File: src/rtl/fpu_host_link_if.sv
// Host-side bundle/result bus plus the byte-serial FPU pins of fpu_host_link.
// master = host/FPU side (testbench), slave = the link block.
interface fpu_host_link_if #(
  parameter int unsigned TX_BYTES = 16,
  parameter int unsigned RX_BYTES = 4
);
  logic                    cmd_valid;
  logic                    cmd_ready;
  logic [8*TX_BYTES-1:0]   cmd_data;
  logic [7:0]              tx_byte;
  logic                    tx_active;
  logic [7:0]              rx_byte;
  logic                    rx_toggle;
  logic                    res_valid;
  logic [8*RX_BYTES-1:0]   res_data;
  logic                    busy;
  logic                    timeout;

  modport master (
    output cmd_valid, cmd_data, rx_byte, rx_toggle,
    input  cmd_ready, tx_byte, tx_active, res_valid, res_data, busy, timeout
  );

  modport slave (
    input  cmd_valid, cmd_data, rx_byte, rx_toggle,
    output cmd_ready, tx_byte, tx_active, res_valid, res_data, busy, timeout
  );
endinterface

File: src/rtl/fpu_host_link.sv
// Byte-serial FPU link: ships an operand bundle MSB byte first, waits for the result
// toggle, then assembles the result. Optional WAIT timeout via FPU_LINK_TIMEOUT_EN.
module fpu_host_link #(
  parameter int unsigned TX_BYTES       = 16,
  parameter int unsigned RX_BYTES       = 4,
  parameter int unsigned TIMEOUT_CYCLES = 1024
) (
  input  logic           clk,
  input  logic           rst_n,
  fpu_host_link_if.slave bus
);
  localparam int unsigned TXW       = 8 * TX_BYTES;
  localparam int unsigned RXW       = 8 * RX_BYTES;
  localparam int unsigned MAX_BYTES = (TX_BYTES > RX_BYTES) ? TX_BYTES : RX_BYTES;
  localparam int unsigned CNT_W     = $clog2(MAX_BYTES + 1);
  localparam logic [CNT_W-1:0] LAST_TX = CNT_W'(TX_BYTES - 1);
  localparam logic [CNT_W-1:0] LAST_RX = CNT_W'(RX_BYTES - 1);

  typedef enum logic [2:0] {
    ST_IDLE, ST_SEND, ST_WAIT, ST_RECV, ST_DONE
  } state_e;

  state_e           state_q, state_d;
  logic [CNT_W-1:0] cnt_q, cnt_d;
  logic [TXW-1:0]   tx_shift_q, tx_shift_d;
  logic [RXW-1:0]   rx_shift_q, rx_shift_d;
  logic [7:0]       tx_byte_q, tx_byte_d;
  logic             tx_active_q, tx_active_d;
  logic             cmd_ready_q, cmd_ready_d;
  logic             busy_q, busy_d;
  logic             res_valid_q, res_valid_d;
  logic [RXW-1:0]   res_data_q, res_data_d;
  logic             toggle_prev_q;
  logic             toggle_edge_c;

`ifdef FPU_LINK_TIMEOUT_EN
  localparam int unsigned WAIT_W = $clog2(TIMEOUT_CYCLES + 1);
  localparam logic [WAIT_W-1:0] LAST_WAIT = WAIT_W'(TIMEOUT_CYCLES - 1);
  logic [WAIT_W-1:0] wait_cnt_q, wait_cnt_d;
  logic              timeout_q, timeout_d;
  assign bus.timeout = timeout_q;
`else
  logic unused_timeout_cfg;
  assign unused_timeout_cfg = (TIMEOUT_CYCLES != 0);
  assign bus.timeout        = 1'b0;
`endif

  assign toggle_edge_c = (bus.rx_toggle != toggle_prev_q);

  // Next-state and registered-output computation.
  always_comb begin
    state_d     = state_q;
    cnt_d       = cnt_q;
    tx_shift_d  = tx_shift_q;
    rx_shift_d  = rx_shift_q;
    tx_byte_d   = 8'h00;
    tx_active_d = 1'b0;
    res_valid_d = 1'b0;
    res_data_d  = res_data_q;
`ifdef FPU_LINK_TIMEOUT_EN
    wait_cnt_d  = '0;
    timeout_d   = 1'b0;
`endif
    unique case (state_q)
      ST_IDLE: begin
        if (bus.cmd_valid && cmd_ready_q) begin
          state_d     = ST_SEND;
          cnt_d       = '0;
          tx_byte_d   = bus.cmd_data[TXW-1 -: 8];
          tx_active_d = 1'b1;
          tx_shift_d  = bus.cmd_data << 8;
        end
      end
      ST_SEND: begin
        if (cnt_q == LAST_TX) begin
          state_d = ST_WAIT;
          cnt_d   = '0;
        end else begin
          tx_byte_d   = tx_shift_q[TXW-1 -: 8];
          tx_active_d = 1'b1;
          tx_shift_d  = tx_shift_q << 8;
          cnt_d       = cnt_q + CNT_W'(1);
        end
      end
      ST_WAIT: begin
        if (toggle_edge_c) begin
          state_d = ST_RECV;
          cnt_d   = '0;
        end
`ifdef FPU_LINK_TIMEOUT_EN
        else if (wait_cnt_q == LAST_WAIT) begin
          state_d   = ST_IDLE;
          timeout_d = 1'b1;
        end else begin
          wait_cnt_d = wait_cnt_q + WAIT_W'(1);
        end
`endif
      end
      // Further toggle edges here are deliberately ignored.
      ST_RECV: begin
        rx_shift_d = (rx_shift_q << 8) | RXW'(bus.rx_byte);
        if (cnt_q == LAST_RX) begin
          state_d = ST_DONE;
          cnt_d   = '0;
        end else begin
          cnt_d = cnt_q + CNT_W'(1);
        end
      end
      ST_DONE: begin
        res_valid_d = 1'b1;
        res_data_d  = rx_shift_q;
        state_d     = ST_IDLE;
      end
      default: state_d = ST_IDLE;
    endcase
    cmd_ready_d = (state_d == ST_IDLE);
    busy_d      = (state_d != ST_IDLE);
  end

  always_ff @(posedge clk or negedge rst_n) begin
    if (!rst_n) begin
      state_q       <= ST_IDLE;
      cnt_q         <= '0;
      tx_shift_q    <= '0;
      rx_shift_q    <= '0;
      tx_byte_q     <= 8'h00;
      tx_active_q   <= 1'b0;
      cmd_ready_q   <= 1'b0;
      busy_q        <= 1'b0;
      res_valid_q   <= 1'b0;
      res_data_q    <= '0;
      toggle_prev_q <= 1'b0;
`ifdef FPU_LINK_TIMEOUT_EN
      wait_cnt_q    <= '0;
      timeout_q     <= 1'b0;
`endif
    end else begin
      state_q       <= state_d;
      cnt_q         <= cnt_d;
      tx_shift_q    <= tx_shift_d;
      rx_shift_q    <= rx_shift_d;
      tx_byte_q     <= tx_byte_d;
      tx_active_q   <= tx_active_d;
      cmd_ready_q   <= cmd_ready_d;
      busy_q        <= busy_d;
      res_valid_q   <= res_valid_d;
      res_data_q    <= res_data_d;
      toggle_prev_q <= bus.rx_toggle;
`ifdef FPU_LINK_TIMEOUT_EN
      wait_cnt_q    <= wait_cnt_d;
      timeout_q     <= timeout_d;
`endif
    end
  end

  assign bus.cmd_ready = cmd_ready_q;
  assign bus.tx_byte   = tx_byte_q;
  assign bus.tx_active = tx_active_q;
  assign bus.res_valid = res_valid_q;
  assign bus.res_data  = res_data_q;
  assign bus.busy      = busy_q;
endmodule

File: src/flat_wrapper.sv
// flat-port wrapper written by rule: the top's interface ports become plain ports
module fpu_host_link_flat 
#(
  parameter int unsigned TX_BYTES       = 16,
  parameter int unsigned RX_BYTES       = 4,
  parameter int unsigned TIMEOUT_CYCLES = 1024
)
  (clk, rst_n, bus_cmd_valid, bus_cmd_data, bus_rx_byte, bus_rx_toggle, bus_cmd_ready, bus_tx_byte, bus_tx_active, bus_res_valid, bus_res_data, bus_busy, bus_timeout);
  fpu_host_link_if #(.TX_BYTES(TX_BYTES), .RX_BYTES(RX_BYTES)) bus_i ();
  input  logic clk;
  input  logic rst_n;
  input wire logic [$bits(bus_i.cmd_valid)-1:0] bus_cmd_valid;
  input wire logic [$bits(bus_i.cmd_data)-1:0] bus_cmd_data;
  input wire logic [$bits(bus_i.rx_byte)-1:0] bus_rx_byte;
  input wire logic [$bits(bus_i.rx_toggle)-1:0] bus_rx_toggle;
  output wire logic [$bits(bus_i.cmd_ready)-1:0] bus_cmd_ready;
  output wire logic [$bits(bus_i.tx_byte)-1:0] bus_tx_byte;
  output wire logic [$bits(bus_i.tx_active)-1:0] bus_tx_active;
  output wire logic [$bits(bus_i.res_valid)-1:0] bus_res_valid;
  output wire logic [$bits(bus_i.res_data)-1:0] bus_res_data;
  output wire logic [$bits(bus_i.busy)-1:0] bus_busy;
  output wire logic [$bits(bus_i.timeout)-1:0] bus_timeout;
  assign bus_i.cmd_valid = bus_cmd_valid;
  assign bus_i.cmd_data = bus_cmd_data;
  assign bus_i.rx_byte = bus_rx_byte;
  assign bus_i.rx_toggle = bus_rx_toggle;
  assign bus_cmd_ready = bus_i.cmd_ready;
  assign bus_tx_byte = bus_i.tx_byte;
  assign bus_tx_active = bus_i.tx_active;
  assign bus_res_valid = bus_i.res_valid;
  assign bus_res_data = bus_i.res_data;
  assign bus_busy = bus_i.busy;
  assign bus_timeout = bus_i.timeout;
  fpu_host_link #(.TX_BYTES(TX_BYTES), .RX_BYTES(RX_BYTES), .TIMEOUT_CYCLES(TIMEOUT_CYCLES)) u_core (.clk(clk), .rst_n(rst_n), .bus(bus_i));
endmodule
File: config.mk
export PLATFORM = asap7
export DESIGN_NAME = fpu_host_link_flat
export DESIGN_NICKNAME = d
export VERILOG_FILES = /design/src/rtl/fpu_host_link_if.sv /design/src/rtl/fpu_host_link.sv /design/src/flat_wrapper.sv
export SDC_FILE = /design/constraint.sdc
export NUM_CORES = 1
export LEC_CHECK = 0
export CORE_UTILIZATION = 45
export CORNER = TC
export CTS_CLUSTER_DIAMETER = 5
export DETAILED_ROUTE_END_ITERATION = 8
export DONT_BUFFER_PORTS = 1
export PLACE_DENSITY = 0.64
export SKIP_LAST_GASP = 1
export SYNTH_ARGS = -nofsm -noshare
export SYNTH_HDL_FRONTEND = slang
export SYNTH_SLANG_ARGS = --single-unit
File: constraint.sdc
# times in ps, capacitances in fF
create_clock -name clk -period 860 [get_ports clk]
set_clock_uncertainty 15 [all_clocks]
set_input_delay 129 -clock clk [delete_from_list [all_inputs] [get_ports clk]]
set_output_delay 129 -clock clk [all_outputs]
set_load 2 [all_outputs]
Yosys cells after proc, flatten, opt, wreduce, memory -nomap -nowiden
Cells that the tools add are included. Widths: inputs -> output; s select.

Flip-flop bits (word level): 213. Word-level logic and storage cells: 51. Output and inout port bits: 45. Input port bits: 140.

$add $sub $neg: 1. Reductions and logical operators: 8. Muxes and demuxes: 20. Bitwise logic cells: 1. Equality and inequality tests: 10.

Operator list (number): $mux 128 (2); $pmux 128 s2 (1); $or 32x8->32 (1); $mux 5 (4); $pmux 5 s4 (1); $mux 8 (2); $pmux 8 s2 (1); $mux 3 (4); $pmux 3 s4 (1); $eq 3x2->1 const B (2); $logic_not 3->1 (2); $reduce_and 3->1 (2); $add 5x1->5 const B (1); $eq 5x2->1 const B (1); $eq 5x4->1 const B (1); $ne 2x1->1 const B (2); $reduce_bool 4->1 (1); $eq 3x1->1 const B (1); $eq 3x3->1 const B (1); $mux 1 (3); $reduce_bool 3->1 (1); $ne 2x2->1 const B (1); $pmux 1 s2 (1); $reduce_bool 2->1 (1); other kinds (2) (2).

Depth between registers and ports, before layout
Word-level depth: 4. Depth in mapped cells: 8. Depth with buffers taken out: 5.

Worst setup path after synthesis
OpenSTA, ideal clock, no wires.

Path kind: in2reg. Start point: input bus_cmd_valid. End point: register u_core.tx_shift_q[100]. Slack: 538.4 ps. Data arrival time: 287.9 ps. Data required time: 826.3 ps. Library setup time: 18.7 ps. Stages on the path: 7. Path buffers: 2. Cell sequence: INVx1 OR4x1 OA21x2 INVx3 BUFx12f BUFx6f AO21x2.

Word-level cells in the longest chain between the ends: 3.

Ends and longest elaborated chain: from (decl) (RTL line flat_wrapper.sv:12) `input wire logic [$bits(bus_i.cmd_valid)-1:0] bus_cmd_valid;`; $logic_and 1x1->1 (RTL line fpu_host_link.sv:66) `if (bus.cmd_valid && cmd_ready_q) begin`; $ne 2x1->1 (no source line); $reduce_and 3->1 (no source line); to (signal assigned) (RTL line fpu_host_link.sv:140) `tx_shift_q <= tx_shift_d;`; to (decl) (RTL line fpu_host_link.sv:25) `logic [TXW-1:0] tx_shift_q, tx_shift_d;`.

Every way passes these cells. A chain may end at the register's enable or synchronous reset.

Worst setup path after layout
Start point: register u_core.state_q[2]. End point: register u_core.tx_shift_q[88].

Word-level cells in the longest chain between the ends: 3. Elaborated cells between the ends (all ways): 7.

Ends and longest elaborated chain: from (decl) (RTL line fpu_host_link.sv:23) `state_e state_q, state_d;`; from (signal assigned) (RTL line fpu_host_link.sv:138) `state_q <= state_d;`; $eq 3x1->1 / $logic_not 3->1 (equally long branches) (RTL line fpu_host_link.sv:64) `unique case (state_q)`; $ne 2x2->1 (no source line), or another cell as far along; $reduce_and 3->1 (no source line).

Parallel ways exist; a longest one is shown, timed or not.

==> flow_metrics.py <==
metrics = {
    "sta": {
        "slew_viol_final": 0,
        "period_share_pct": 69.3,
        "max_slew_margin_pct": 1.70,
        "tns_ps": 0,
        "worstMarginPinSlew_ps": 315,
        "setup_viol": 0,
        "hold_viol": 0,
        "max_freq_ghz": 1.68,
        "rsz0062_at_grt": "no",
        "period_minus_slack_ps": 596,
    },
    "worst_setup_path": {
        "cp.arrival_ps": 655,
        "start_kind": "flop",
        "crit_type": "flop to flop",
        "path_max_fanout": 125,
        "crit_required_ps": 919,
        "cp-end-kind": "flop",
    },
    "finish": {
        "n_antenna_cell": 0,
        "layout_common_cells": "DFFASRHQNx1, TIEHIx1, INVx1",
        "stdcell_count": 1441,
        "syn2layout_area_growth_pct": 9.14,
        "layout-drive-gt1-share_pct": 25.2,
        "layout.nets": 1417,
        "final_area_sq_um": 175,
    },
    "synth": {
        "syn_area_per_cell_sq_um": 0.141,
        "synth_cell_type_count": 32,
        "synth_area_leaders": "DFFASRHQNx1, AO21x1, OA211x2",
        "yosysSeqAreaShare_pct": 48.5,
        "ys_warn_count": 1,
        "synthCells": 1139,
        "synth_top_cell_area_share_pct": 48.5,
        "syn_area_sq_um": 160,
        "yosysTopAreaCell": "DFFASRHQNx1",
        "ys_ff_latch": 205,
    },
    "global_route": {
        "grt_overflow": 0,
        "first_global_vias": 9883,
        "grt_usage_pct": 9.56,
        "grt_start_max_net_pins": 195,
        "grt_pass1_wl_microns": 5380,
    },
    "pwr": {
        "p_leak_nw": 117,
        "ir_drop_uv": 2670,
        "power_density_nw_per_um2": 8820,
    },
    "floorplan": {
        "core_sq_um": 350,
        "die_width_microns": 20.9,
        "rows": 69,
        "die-area_sq_um": 435,
        "die_y_microns": 20.9,
        "pin_count": 185,
        "start_util_pct": 45.7,
    },
    "cts": {
        "clkTransAtPathRegs_ps": 14,
        "cts_made_buffers": 37,
        "hold_buffers": 1,
        "cts_setup_buffers": 0,
        "cts_tree": "done",
        "ctsResizeCount": 0,
        "cts-root-buf": "BUFx4",
        "clock_sinks": 205,
        "clk_latency_ps": 96,
        "clock_path_buffers": 3,
        "cts.htree.levels": 2,
    },
    "hold_path": {
        "hp-class": "input port to asynchronous set/reset pin",
    },
    "placed_design": {
        "placed_cells": 1372,
        "place.gp.congestion": 0.553,
        "dp.final_hpwl_microns": 2050,
        "place.port_buffers": 0,
        "place_area_sq_um": 164,
    },
    "routing": {
        "ant_nets": 0,
        "vias_per_cell": 7.72,
        "drt_wl_total_microns": 3540,
        "wire_per_inst_microns": 2.46,
        "dr.first_iter.drc_count": 374,
        "firstDrtPassIters": 4,
        "drc": 0,
        "via_count": 11100,
    },
    "run": {
        "cap_violations": 0,
    },
    "outcome": {
        "status": "finished, final reports clean",
    },
}
-- cell type report --
| class | instances | area (sq um) |
|---|---|---|
| repair buffers | 14 | 1.71 |
| inverters | 174 | 7.71 |
| tie cells | 206 | 9.01 |
| clock inverters | 13 | 1.57 |
| fillers | 1886 | 175 |
| clock buffers | 52 | 8.51 |
| multi-input cells | 639 | 64.5 |
| flip-flops and latches | 205 | 77.7 |
| well taps | 138 | 4.02 |
-- Yosys cell counts --
cell and number:
NAND2x2 1, TIELOx1 1, OA21x2 44, OR5x1 1, OA211x2 113, OR3x1 6, OAI21x1 1, AND4x1 118
BUFx4f 7, AO22x1 17, NOR2x1 4, OAI22x1 2, TIEHIx1 1, BUFx12f 1, XOR2x2 1, INVx3 2
AOI21x1 26, INVx1 171, BUFx3 1, BUFx2 97, AND2x2 25, AO21x2 60, BUFx6f 13, DFFASRHQNx1 205
NOR3x1 1, INVx2 1, AND5x1 1, XNOR2x2 1, NAND2x1 42, AND3x1 4, OR4x1 5, AO21x1 166
-- final timing paths --
| kind | from | to | slack [ps] | cells after the start |
|---|---|---|---|---|
| hold reg to reg | u_core.rx_shift_q[24]$_DFFE_PN0P_ | u_core.rx_shift_q[24]$_DFFE_PN0P_ | 45 | 1 |
| setup / recovery | u_core.state_q[2]$_DFF_PN0_ | u_core.tx_shift_q[88]$_DFFE_PN0P_ | 264 | 7 |
| max in group asynchronous | rst_n | u_core.bus.tx_byte[0]$_DFF_PN0_ | 723 | 1 |
| min in group clk | bus_cmd_data[122] | u_core.bus.tx_byte[2]$_DFF_PN0_ | 21 | 1 |
| hold / removal | rst_n | u_core.tx_shift_q[20]$_DFFE_PN0P_ | 20 | 1 |
| setup reg to reg | u_core.state_q[2]$_DFF_PN0_ | u_core.tx_shift_q[88]$_DFFE_PN0P_ | 264 | 7 |
-- logic make-up after synthesis --
group | share of synthesized area [%]
simple gates | 12.6
flops | 48.5
buf+inv | 11.1
other cells | 0.0546
compound gates | 27.5
xor+xnor | 0.200
-- critical path, cell delays in order (launching register included) --
cell and delay, ps:
DFFASRHQNx1 58, BUFx6f 62, INVx3 38, OR3x1 108, OA21x2 63, INVx3 91, BUFx3 76, AO21x2 32
-- power by group --
part | leakage, nW | switching [W] | internal (W) | total (W)
registers | 34.3 | 0.0000535 | 0.000436 | 0.000489
clock network | 12.9 | 0.000124 | 0.000196 | 0.000320
logic | 69.4 | 0.000374 | 0.000358 | 0.000732
total | 117 | 0.000552 | 0.000989 | 0.00154
-- routing by layer --
layer | routed length (microns) | track usage (%) | vias to the layer above | share of wire [%]
M2 | 1280 | 22.0 | 6225 | 36
M1 | - | - | 4040 | -
M7 | 0 | 0 | - | 0
M4 | 437 | 4.53 | 174 | 12
M5 | 195 | 3.41 | 4 | 5.5
M6 | 0 | 0 | 0 | 0
M3 | 1630 | 17.6 | 682 | 46
-- flip-flops by register name (all words and copies together) (netlist names) --
register / flops
u_core.bus.busy: 1
u_core.bus.cmd_ready: 1
u_core.bus.res_data: 32
u_core.bus.res_valid: 1
u_core.bus.tx_active: 1
u_core.bus.tx_byte: 8
u_core.cnt_q: 5
u_core.rx_shift_q: 32
u_core.state_q: 3
u_core.toggle_prev_q: 1
u_core.tx_shift_q: 120
-- metrics by stage --
stage	utilization, %	setup WS (ps)	total power [W]	hold WS (ps)
2_1_floorplan	-	538	0.00120	43.2
4_1_cts	49.7	259	0.00154	0.689
6_report	49.9	264	0.00154	19.8
3_5_place_dp	46.8	268	0.00122	45.3
5_1_grt	49.9	238	0.00160	12.8
3_3_place_gp	46.8	269	0.00121	45.1
(Power assumes the default switching activity.)
